===== config.mk =====
export PLATFORM = asap7
export DESIGN_NAME = sipo
export DESIGN_NICKNAME = d
export VERILOG_FILES = /design/src/rtl/sipo.sv
export SDC_FILE = /design/constraint.sdc
export NUM_CORES = 1
export LEC_CHECK = 0
export ABC_AREA = 0
export BUFFER_PORTS_ARGS = -buffer_cell BUFx2_ASAP7_75t_R
export CELL_PAD_IN_SITES_DETAIL_PLACEMENT = 0
export CELL_PAD_IN_SITES_GLOBAL_PLACEMENT = 2
export CORE_UTILIZATION = 38
export CORNER = BC
export CTS_CLUSTER_DIAMETER = 40
export DETAILED_ROUTE_END_ITERATION = 8
export GPL_TIMING_DRIVEN = 1
export PLACE_DENSITY = 0.89
export REMOVE_ABC_BUFFERS = 1
export SLEW_MARGIN = 15
export SYNTH_ARGS = -nofsm -noshare
export SYNTH_HDL_FRONTEND = slang
export SYNTH_SLANG_ARGS = --single-unit

===== constraint.sdc =====
# times in ps, capacitances in fF
create_clock -name clk -period 165 [get_ports clk]
set_input_delay 33 -clock clk [delete_from_list [all_inputs] [get_ports clk]]
set_output_delay 33 -clock clk [all_outputs]
set_load 2 [all_outputs]

===== src/rtl/sipo.sv =====
// Serial-in/parallel-out word assembler.
// Packs NUM_WORDS serial words of DATA_WIDTH bits into one OUT_WIDTH-bit
// frame. The first word accepted ends up in the MSBs of the frame. A one-cycle
// done pulse marks each completed frame.
module sipo #(
  parameter  int DATA_WIDTH = 8,
  parameter  int NUM_WORDS  = 8,
  localparam int OUT_WIDTH  = DATA_WIDTH * NUM_WORDS
) (
  input  logic                  clk,
  input  logic                  rst,
  input  logic                  ready,
  input  logic [DATA_WIDTH-1:0] serial_in,
  output logic [OUT_WIDTH-1:0]  parallel_out,
  output logic                  done
);

  localparam int SH_W  = OUT_WIDTH - DATA_WIDTH;
  localparam int CNT_W = (NUM_WORDS > 1) ? $clog2(NUM_WORDS) : 1;
  localparam logic [CNT_W-1:0] LAST = CNT_W'(NUM_WORDS - 1);

  logic [SH_W-1:0]      shreg;
  logic [CNT_W-1:0]     count;
  logic [OUT_WIDTH-1:0] frame;

  // Stored partial words with the incoming word appended at the LSBs.
  // The low SH_W bits of this are the next shift-register value, and the full
  // width is the completed frame. Slicing it this way also covers NUM_WORDS=2.
  always_comb begin
    frame = {shreg, serial_in};
  end

  // Word counter, shift register, frame output and done pulse.
  // Reset takes priority over ready. When ready is low, nothing is sampled
  // from serial_in, so an undefined serial_in cannot disturb the state.
  always_ff @(posedge clk) begin
    if (!rst) begin
      shreg        <= '0;
      count        <= '0;
      parallel_out <= '0;
      done         <= 1'b0;
    end else begin
      done <= 1'b0;
      if (ready) begin
        if (count == LAST) begin
          parallel_out <= frame;
          done         <= 1'b1;
          count        <= '0;
          shreg        <= '0;
        end else begin
          shreg <= frame[SH_W-1:0];
          count <= count + CNT_W'(1);
        end
      end
    end
  end

endmodule


**Word level (Yosys, flattened, before mapping)**

Cells that the tools add are included.

- Word-level logic and storage cells: 11
- Input port bits: 11
- Bits in read-only memories: 0
- Latch bits: 0
- Memories: 0
- Register bits after elaboration: 124
- RAM bits: 0

- Div/mod/pow operators: 0
- Shift-type cells: 0
- $add $sub $neg: 1
- Equal/unequal tests: 1
- Multiply operators: 0
- Reductions and logical operators: 2
- Muxes and demuxes: 3
- Bitwise gates (word level): 0
- $lt $le $gt $ge: 0

Operator list:

| operator | count |
|---|---|
| 56-bit two-way mux | 1 |
| 2-bit AND reduction | 2 |
| 3-bit by 1-bit adder with 3-bit output, second input constant | 1 |
| 3-bit == test, second input constant | 1 |
| 3-bit two-way mux | 1 |
| 1-bit two-way mux | 1 |

**Logic depth before layout (Yosys ltp)**

Gate-level depths: netlist (run 1).

- Word-level depth: 2
- Depth in mapped cells: 5

**Worst setup path before layout (run 1)**

OpenSTA, ideal clock, no wires.

- Path type: flip-flop to flip-flop
- Start: register count[0]
- End: register parallel_out[10]
- Slack: 16.5 ps
- Data required time: 149.6 ps
- Setup time: 15.4 ps
- Arrival time: 133.2 ps
- Period minus slack after synthesis: 148.5 ps
- Cell stages (with the launch flop): 6
- Path through: DFFHQNx1 -> NOR3x2 -> NAND2x2 -> BUFx6f -> BUFx4f -> AO32x1

- Word-level cells in the longest chain between the ends: 2

RTL lines:

| what | RTL line | source |
|---|---|---|
| from (decl) | 23 | `logic [CNT_W-1:0] count;` |
| from (signal assigned) | 52 | `count <= count + CNT_W'(1);` |
| 3-bit == test | 45 | `if (count == LAST) begin` |
| 2-bit AND reduction (no line) | n/a |  |
| to (signal assigned) | 46 | `parallel_out <= frame;` |
| to (decl) | 14 | `output logic [OUT_WIDTH-1:0] parallel_out,` |

No other way between the ends.
A chain may end at the register's enable or synchronous reset.

**Worst setup path after layout (run 1)**

- Start: register parallel_out[60]
- End: output port parallel_out[60]

No word-level cell between the ends.

==> metrics.md, run 1 <==
| Metric | Value |
|---|---|
| Status | finished, final reports clean |
| WL/cell | around 1.8 um |
| Netlist cell types | 17 |
| Worst-path clk slew | 12 ps |
| Reg2Reg Depth | 3 |
| I/O pin count | 76 |
| CP required | about 130 ps |
| P_leak | approximately 52 nW |
| Layout Skew | slightly above 4 ps |
| Routed wl M4 | about 130 um |
| Number of global-route vias before repair | around 4300 |
| Power density cells | around 35000 mW/mm2 |
| Mapped Area | slightly below 70 um2 |
| Final setup fails | 0 |
| Peak VDD IR | approximately 9.0 mV |
| Top achievable clock speed | ~6400 MHz |
| Total GRT Usage | 6.63% |
| Critical Path AT | ~120 ps |
| CTS sink cnt | between 100 and 150 |
| Synth Instances | 494 |
| Largest net degree at the start of global routing | 52 |
| First-pass GRT wire length | between 1500 and 2000 um |
| Slew headroom | approximately 81% |
| Worst Setup End Kind | output pin |
| Reg2Reg Setup Slack | about 15 ps |
| H-tree depth | 4 |
| Final hold vios | 0 |
| Most common cell after layout, fill and taps aside | DFFHQNx1 |
| Final WL | about 1200 um |
| Insertion delay to the later sink of the worst-skew pair | between 60 and 70 ps |
| Setup Slack @ Placement | 13.1 ps |
| Worst setup margin | ~8.6 ps |
| Largest family of logic cells by synthesized area | compound AO/OA/AOI/OAI gates |
| RR Startpoint | count[2]$_SDFFE_PN0P_ |
| Total power | 2.82 mW |
| Cts repair resizes | 0 |
| Die Y-Extent | roughly 15 um |
| RR Endpoint | shreg[13]$_SDFFE_PN0P_ |
| Area of the core | roughly 180 um2 |
| Post-CTS Setup Inserts | 0 |
| Layout area overhead | 19.2% |
| CP Class | flop to output pin |
| Post-synthesis sequential area ratio | a little over half |
| HPWL after DPL | around 800 um |
| N_diodes | 0 |
| Site Rows | ~50 |
| Post-synthesis compound-gate area fraction | 22.3% |
| Drt pass-1 iters | 4 |
| Max-slew violation count | 0 |
| CTS tree | done |
| Vias | between 4000 and 5000 |
| CTS buffer count | 17 |
| Share of layout cells above drive strength 1 | between 20% and 30% |
| Hold crit path type | input port to flop |
| Max cap viols | 0 |
| Vias per inst | 7.16 |
| Hold depth | 4 |
| Adder-Cell Fraction of Synth Area | 0% |
| Effective utilization at floorplan | between 30% and 40% |
| Final core utilization | 45.8% |
| First DRT Iteration DRCs | 150 |
| RSZ-0062 raised after global routing | no |
| Final period demand of the worst path | around 160 ps |
| # port buffers | 75 |
| Synth warn | 1 |
| Mapped Avg Cell Area | 0.137 um2 |
| DRT antenna net count | 0 |
| Most frequent cells in the layout | DFFHQNx1 (124), INVx1 (122), AO32x1 (112), BUFx2 (84), AND3x1 (58) |
| End of the worst hold path | parallel_out[2]$_SDFFE_PN0P_ |
| WL M2 | 485 um |
| Final period utilization | 94.8% |
| Simple-gate share of the synthesized area | 8.60% |
| Routed length on M3 | about 580 um |
| Clk root buf | BUFx4 |
| Crit Path Max Fanout | 2 |
| Die width | about 15 um |
| Net count, final | 576 |
| Critical Path Start Type | flop |
| Hold Crit Start | serial_in[2] |
| Die area | 235 um2 |
| Gpl congestion | 0.544 |
| Highest metal used | M5 |
| Seq cells post-synth | around 120 |
| DR DRC count | 0 |
| Xor and xnor area share after synthesis | less than 1% |
| Grt ovf | 0 |
| CTS Buffer Depth | 2 |
| Worst slew pin tran | ~60 ps |
[metal layers]
| metal | up-vias | global-route usage, % |
|---|---|---|
| M5 | 0 | 2.42 |
| M6 | 0 | 0 |
| M1 | 1883 | - |
| M4 | 55 | 3.22 |
| M3 | 291 | 12.3 |
| M2 | 2613 | 14.7 |
| M7 | - | 0 |
[sequential cells by signal, summed over array words and instances, names as in the netlist]
register      cells
shreg            56
count             3
done              1
parallel_out     64
[metrics by stage]
step	instance area (um2)	hold WS, ps	TNS, ps	cells
floorplan	62.5	32.5	-5994	441
global placement	73.1	45.5	0	635
detailed placement	73.1	45.9	0	635
CTS	80.4	6.14	0	676
global route	80.4	5.32	0	676
finish	80.4	7.60	0	676
[critical path, cell delays in order, from the launching register on]
cell and delay, ps:
DFFHQNx1 35, INVx1 10, BUFx2 17
[kinds of logic (layout without fill, tap and decap cells)]
family | Yosys count | after routing
AOI/OAI and AO/OA | 131 | 131
buffers and inverters | 175 | 259
and+or+nand+nor | 63 | 63
xor gates and xnor gates | 1 | 1
DFF | 124 | 124
[worst max path at each step]
stage | startpoint | to | slack [ps] | depth (start not counted)
6_report | parallel_out[60]$_SDFFE_PN0P_ | parallel_out[60] | 9 | 2
5_1_grt | parallel_out[60]$_SDFFE_PN0P_ | parallel_out[60] | 0.5 | 2
4_1_cts | parallel_out[60]$_SDFFE_PN0P_ | parallel_out[60] | 6 | 2
3_5_place_dp | count[2]$_SDFFE_PN0P_ | shreg[21]$_SDFFE_PN0P_ | 13 | 3
3_3_place_gp | ready | count[1]$_SDFFE_PN0P_ | 15 | 5
2_1_floorplan | count[0]$_SDFFE_PN0P_ | parallel_out[56]$_SDFFE_PN0P_ | -73 | 3
[area by class of cell]
| cell class | instances | area (um2) |
|---|---|---|
| clock inverters | 3 | 0.248 |
| clock buffers | 29 | 6.36 |
| well taps | 98 | 2.86 |
| flip-flops and latches | 124 | 36.2 |
| repair buffers | 105 | 8.44 |
| inverters | 122 | 5.34 |
| fillers | 861 | 95.3 |
| multi-input cells | 195 | 21.0 |
[synth_stat cells]
| cell type | count | share of area [%] |
|---|---|---|
| AND3x1 | 58 | 7.5 |
| OR2x4 | 1 | 0.17 |
| OAI21x1 | 2 | 0.35 |
| OA211x2 | 9 | 1.6 |
| DFFHQNx1 | 124 | 54 |
| INVx1 | 122 | 7.9 |
| BUFx4f | 6 | 1.0 |
| NOR3x2 | 1 | 0.43 |
| BUFx6f | 10 | 2.2 |
| XNOR2x2 | 1 | 0.24 |
| BUFx2 | 29 | 3.1 |
| AND2x2 | 1 | 0.13 |
| AO21x1 | 8 | 1.0 |
| OR3x1 | 1 | 0.13 |
| BUFx3 | 8 | 1.0 |
| NAND2x2 | 1 | 0.22 |
| AO32x1 | 112 | 19 |
[report_power, final]
group	internal, mW	leakage [nW]	switching (mW)
Sequential	1.15	20.4	0.00544
Clock	1.09	6.29	0.477
Combinational	0.0346	25.4	0.0573
[what timing repair did]
item                                    CTS  global route
hold buffers                              9             0
hold endpoints to repair                 19             0
endpoints found under the setup margin    0             0
Power figures use the tool's default switching activity.
==> run 2: changes to the inputs <==
--- a/config.mk
+++ b/config.mk
@@ -9,12 +9,12 @@
 export BUFFER_PORTS_ARGS = -buffer_cell BUFx2_ASAP7_75t_R
 export CELL_PAD_IN_SITES_DETAIL_PLACEMENT = 0
 export CELL_PAD_IN_SITES_GLOBAL_PLACEMENT = 2
-export CORE_UTILIZATION = 38
+export CORE_UTILIZATION = 25
 export CORNER = BC
 export CTS_CLUSTER_DIAMETER = 40
 export DETAILED_ROUTE_END_ITERATION = 8
 export GPL_TIMING_DRIVEN = 1
-export PLACE_DENSITY = 0.89
+export PLACE_DENSITY = 0.66
 export REMOVE_ABC_BUFFERS = 1
 export SLEW_MARGIN = 15
 export SYNTH_ARGS = -nofsm -noshare
==> run 2 against run 1 <==
Via count down 0.70%. Flip-flop and latch count did not move. Non-clock buffer count stayed put. Clock power shrank 4%. Fmax down 2.7%. Power fell by 2.1%. Cell count up 3.3%. Worst hold slack got worse by 3.6 ps. Sequential power is essentially flat. Largest cell class unchanged. Die area is 45% higher. Critical path depth up 2. Sequential share of layout area is 0.40 points lower.
==> metrics.md, run 2 (synthesis results as in run 1) <==
| Metric | Value |
|---|---|
| Status | finished, final reports clean |
| Die width | 18.4 um (+20%) |
| Worst setup margin | 4.33 ps (-4.30 ps) |
| Clk root buf | BUFx4 |
| CTS tree | done |
| Critical Path Start Type | flop |
| DRT antenna net count | 0 (unchanged) |
| M3 Usage GRT | 9.42% (-2.9 points) |
| H-tree depth | 4 (unchanged) |
| Max cap viols | 0 (unchanged) |
| First-pass GRT wire length | 2220 um (+12%) |
| Power density cells | 34000 mW/mm2 (-3.0%) |
| Routed wl M4 | 97 um (-25%) |
| Final WL | 1420 um (+15%) |
| Die area | 340 um2 (+45%) |
| CP Class | flop to flop |
| Die Y-Extent | 18.4 um (+20%) |
| Grt ovf | 0 (unchanged) |
| Final core utilization | 30.6% (-15 points) |
| Final period demand of the worst path | 161 ps (+4.30 ps) |
| DR DRC count | 0 (unchanged) |
| CTS buffer count | 17 (unchanged) |
| CTS sink cnt | 124 (unchanged) |
| Top achievable clock speed | 6220 MHz (-2.7%) |
| Placed cell area | 73.8 um2 (+0.88%) |
| Worst slew pin tran | 63.0 ps (+2.91 ps) |
| Vias | 4808 (-0.70%) |
| Placed insts | 657 (+3.5%) |
| Final setup fails | 0 (unchanged) |
| Net count, final | 576 (unchanged) |
| Area of the core | 265 um2 (+51%) |
| Drt pass-1 iters | 4 (unchanged) |
| Most common cell after layout, fill and taps aside | DFFHQNx1 |
| Vias per inst | 6.89 (-3.8%) |
| Site Rows | 60 (+22%) |
| Reg2Reg Setup Slack | 4 ps (-11 ps) |
| First DRT Iteration DRCs | 184 (+23%) |
| Final hold vios | 0 (unchanged) |
| Most frequent cells in the layout | DFFHQNx1 (124), INVx1 (122), AO32x1 (112), BUFx2 (81), AND3x1 (58) |
| Top reg by flops | parallel_out |
| Finished Cell Area | 81.1 um2 (+0.91%) |
| HPWL after DPL | 909 um (+12%) |
| Top flop regs | parallel_out x64, shreg x56, count x3 |
| Slew headroom | 80.3% (-0.91 points) |
| Critical Path AT | 219 ps (+95 ps) |
| CP required | 223 ps (+91 ps) |
| # port buffers | 75 (unchanged) |
| Most Used Layer, Global Route | M2 |
| Worst-path clk slew | 13 ps (+2 ps) |
| Layout area overhead | 20.2% |
| Gpl congestion | 0.512 (-5.8%) |
| Peak VDD IR | 8.88 mV (-1.6%) |
| N_diodes | 0 (unchanged) |
| Largest net degree at the start of global routing | 45 (-13%) |
| M2 Usage GRT | 11.7% (-3.0 points) |
| Final period utilization | 97.4% (+2.6 points) |
| RSZ-0062 raised after global routing | no |
| Share of layout cells above drive strength 1 | 26.1% (unchanged) |
| Hold slack | 4.03 ps (-3.56 ps) |
| Max FFs per register | 64 (unchanged) |
| Hold depth | 4 (unchanged) |
| WL M2 | 585 um (+21%) |
| WL/cell | 2.04 um (+11%) |
| Max-slew violation count | 0 (unchanged) |
| Setup Slack @ Placement | 5.17 ps (-7.90 ps) |
| Non-Filler Instances | 698 (+3.3%) |
| M4 Usage GRT | 1.92% (-1.3 points) |
| Total power | 2.76 mW (-2.1%) |
| CTS Buffer Depth | 2 (unchanged) |
| Reg2Reg Depth | 4 (+1) |
| Layout Skew | 6.46 ps (+2.44 ps) |
| Crit Path Max Fanout | 34 (+32) |
| Worst Setup End Kind | flop |
| Total GRT Usage | 5.10% (-1.5 points) |
| Effective utilization at floorplan | 25.5% (-13 points) |
| Hold crit path type | input port to flop |
| P_leak | 51.8 nW (-0.58%) |
| Routed length on M3 | 672 um (+16%) |
| Insertion delay to the later sink of the worst-skew pair | 64 ps (+2 ps) |
| Number of global-route vias before repair | 4325 (-0.39%) |
| I/O pin count | 76 (unchanged) |
| Setup TNS | 0 ps (unchanged) |
run 2: cell count changes in the layout (fill, tap and decap cells not counted):
cell | before | now
BUFx3 | 14 | 16
INVx6 | 0 | 3
BUFx4f | 4 | 1
BUFx12 | 3 | 2
INVx3 | 2 | 0
BUFx2 | 84 | 81
CKINVDCx5p33 | 0 | 2
BUFx24 | 4 | 3
INVx5 | 1 | 4
run 2: timing repair:
| action | in CTS | in global routing |
|---|---|---|
| setup buffers | 0 | 0 |
| endpoints found under the setup margin | 0 | 2 |
| hold buffers | 9 | 0 |
| endpoints found under the hold margin | 17 | 0 |
| resized for setup | 0 | 2 |
run 2: critical path: stages (launching register included):
cell and delay, ps:
DFFHQNx1 54, NOR3x2 25, BUFx6f 24, AO21x1 20, OA211x2 25
run 2: power breakdown:
part	switching [mW]	internal (mW)	total, mW
clock network	0.553	0.955	1.51
logic	0.0584	0.0346	0.0930
registers	0.00580	1.15	1.15
run 2: area by class of cell:
cell class                 instances  area, um2
fill                            1190        184
sequential                       124       36.2
multi-input combinational        195       21.0
timing repair buffer             105       8.47
inverter                         122       5.34
clock buffer                      23       5.26
tap                              120       3.50
clock inverter                     9       1.40
run 2: path summary, 6_finish.rpt:
| check | from | to |
|---|---|---|
| max | count[1]$_SDFFE_PN0P_ | parallel_out[61]$_SDFFE_PN0P_ |
| min | serial_in[4] | parallel_out[4]$_SDFFE_PN0P_ |
| max reg2reg | count[1]$_SDFFE_PN0P_ | parallel_out[61]$_SDFFE_PN0P_ |
| min reg2reg | parallel_out[48]$_SDFFE_PN0P_ | parallel_out[48]$_SDFFE_PN0P_ |
run 2: layer usage:
metal | vias to the layer above | share of wire (%)
M2 | 2600 | 41
M3 | 257 | 47
M6 | 0 | 0
M1 | 1883 | -
M7 | - | 0
M5 | 0 | 4.6
M4 | 68 | 6.8
==> run 3: changes to the inputs <==
--- a/config.mk
+++ b/config.mk
@@ -15,7 +15,6 @@
 export DETAILED_ROUTE_END_ITERATION = 8
 export GPL_TIMING_DRIVEN = 1
 export PLACE_DENSITY = 0.66
-export REMOVE_ABC_BUFFERS = 1
 export SLEW_MARGIN = 15
 export SYNTH_ARGS = -nofsm -noshare
 export SYNTH_HDL_FRONTEND = slang
==> run 3 against run 2 <==
Combinational power increased by 2.2%. Design area down 1.3%. Non-clock buffer count fell by 1. Critical endpoint is now parallel_out[16]. Die area stayed put. Global-route usage is 0.11 points higher. Critical path type is now flop to output pin. Sequential power is essentially flat. Sequential share of layout area grew 0.60 points. Routed wire length is 2.0% higher. Critical path depth down 2. Clock power decreased by 9.9%. Clock skew decreased by 3.0 ps. First-iteration DRC count rose by 11%.
==> metrics.md, run 3 (synthesis results as in run 1) <==
| Metric | Value |
|---|---|
| Fillers | 1188 (-0.17%) |
| Grt ovf | 0 (unchanged) |
| Syn Nets | 505 |
| Hold slack | 5.05 ps (+1.02 ps) |
| Top achievable clock speed | 6360 MHz (+2.2%) |
| Total power | 2.61 mW (-5.2%) |
| Clk root buf | BUFx4 |
| CTS Buffer Depth | 2 (unchanged) |
| CTS tree | done |
| Setup TNS | 0 ps (unchanged) |
| Routed length on M3 | 715 um (+6.4%) |
| Peak VDD IR | 8.18 mV (-7.9%) |
| Insertion delay to the later sink of the worst-skew pair | 61 ps (-3 ps) |
| Die Y-Extent | 18.4 um (unchanged) |
| Most common cell after layout, fill and taps aside | DFFHQNx1 |
| RSZ-0062 raised after global routing | no |
| CP required | 132 ps (-91 ps) |
| Die width | 18.4 um (unchanged) |
| Net count, final | 575 (-0.17%) |
| Gpl congestion | 0.514 (+0.39%) |
| Finished Cell Area | 80.1 um2 (-1.3%) |
| Max FFs per register | 64 (unchanged) |
| P_leak | 50.8 nW (-1.9%) |
| Site Rows | 60 (unchanged) |
| Placed insts | 657 (unchanged) |
| Effective utilization at floorplan | 25.5% (unchanged) |
| Largest net degree at the start of global routing | 43 (-4.4%) |
| Drt pass-1 iters | 4 (unchanged) |
| WL/cell | 2.08 um (+2.1%) |
| CP Class | flop to output pin |
| Worst slew pin tran | 73.8 ps (+10.8 ps) |
| Top reg by flops | parallel_out |
| Most frequent cells in the layout | DFFHQNx1 (123), INVx1 (121), AO32x1 (112), BUFx2 (83), AND3x1 (58) |
| Number of global-route vias before repair | 4358 (+0.76%) |
| Vias | 4851 (+0.89%) |
| Status | finished, final reports clean |
| Final setup fails | 0 (unchanged) |
| Die area | 340 um2 (unchanged) |
| Worst Setup End Kind | output pin |
| N_diodes | 0 (unchanged) |
| WL M2 | 571 um (-2.4%) |
| Area of the core | 265 um2 (unchanged) |
| Non-Filler Instances | 697 (-0.14%) |
| Placed cell area | 73.8 um2 (about the same) |
| Critical Path AT | 124 ps (-95 ps) |
| Worst-path clk slew | 12 ps (about the same) |
| Highest metal used | M5 |
| Crit Path Max Fanout | 2 (-94%) |
| I/O pin count | 76 (unchanged) |
| Top flop regs | parallel_out x64, shreg x56, count x3 |
| Vias per inst | 6.96 (+1.0%) |
| Final WL | 1450 um (+2.0%) |
| Critical Path Start Type | flop |
| Final hold vios | 0 (unchanged) |
| # port buffers | 75 (unchanged) |
| Hold crit path type | input port to flop |
| H-tree depth | 4 (unchanged) |
| Multi-input logic area | 21.0 um2 (unchanged) |
| DRT antenna net count | 0 (unchanged) |
| Slew headroom | 76.9% (-3.4 points) |
| HPWL after DPL | 996 um (+9.5%) |
| Final period demand of the worst path | 157 ps (-3.40 ps) |
| First-pass GRT wire length | 2280 um (+2.8%) |
| DR DRC count | 0 (unchanged) |
| Sequential cell area | 36.2 um2 (about the same) |
| First DRT Iteration DRCs | 204 (+11%) |
| Power density cells | 32600 mW/mm2 (-3.9%) |
| Total GRT Usage | 5.20% (+0.11 points) |
| Routed wl M4 | 122 um (+26%) |
| Layout area overhead | 18.7% |
| CTS sink cnt | 124 (unchanged) |
| Layout Skew | 3.42 ps (-3.05 ps) |
| Max cap viols | 0 (unchanged) |
| Final period utilization | 95.3% (-2.1 points) |
| Share of layout cells above drive strength 1 | 26.3% (+0.22 points) |
| Max-slew violation count | 0 (unchanged) |
| Post-CTS Setup Inserts | 0 (unchanged) |
| CTS buffer count | 17 (unchanged) |
run 3: changes by cell type in the layout (fill, tap and decap cells not counted), moves of 2 or more:
cell          before  now
INVx6              3    0
CKINVDCx5p33       2    0
INVx3              0    4
BUFx2             81   83
INVx5              4    2
BUFx3             16   13
BUFx4f             1    5
run 3: area by class of cell:
type / count / area share (%)
Clock buffer: 26 / 6.41
Clock inverter: 6 / 0.619
Inverter: 122 / 6.68
Multi-Input combinational cell: 195 / 26.2
Sequential cell: 124 / 45.2
Tap cell: 120 / 4.37
Timing Repair Buffer: 104 / 10.5
run 3: per-layer routing:
layer  vias up  track usage (%)
M1        1881                -
M2        2627             11.4
M3         283             10.2
M4          60             2.18
M5           0             1.66
M6           0                0
M7           -                0
run 3: path summary, 6_finish.rpt:
check / startpoint / endpoint / slack, ps / depth (start not counted)
min reg2reg: parallel_out[55]$_SDFFE_PN0P_ / parallel_out[55]$_SDFFE_PN0P_ / 46 / 2
min: rst / parallel_out[1]$_SDFFE_PN0P_ / 5 / 2
max reg2reg: count[1]$_SDFFE_PN0P_ / parallel_out[36]$_SDFFE_PN0P_ / 10 / 3
max: parallel_out[16]$_SDFFE_PN0P_ / parallel_out[16] / 8 / 2
run 3: through the flow:
stage          utilization, %  worst slack (ps)
3_3_place_gp             27.9              8.36
6_report                 30.2              7.73
2_1_floorplan               -              16.5
3_5_place_dp             27.9              5.18
5_1_grt                  30.2              1.51
4_1_cts                  30.2              5.58
run 3: timing repair:
| item | 4_1_cts | 5_1_grt |
|---|---|---|
| hold endpoints to repair | 16 | 0 |
| resized for setup | 0 | 2 |
| hold buffers | 8 | 0 |
| endpoints found under the setup margin | 0 | 13 |
run 3: where the power goes:
group | internal, mW | switching (mW) | leakage, nW
logic | 0.0367 | 0.0582 | 25.2
registers | 1.15 | 0.00559 | 20.5
clock network | 0.873 | 0.490 | 5.19
run 3: worst max-delay path: stages (launching register included):
cell and delay [ps]:
DFFHQNx1 36, INVx1 10, BUFx2 17
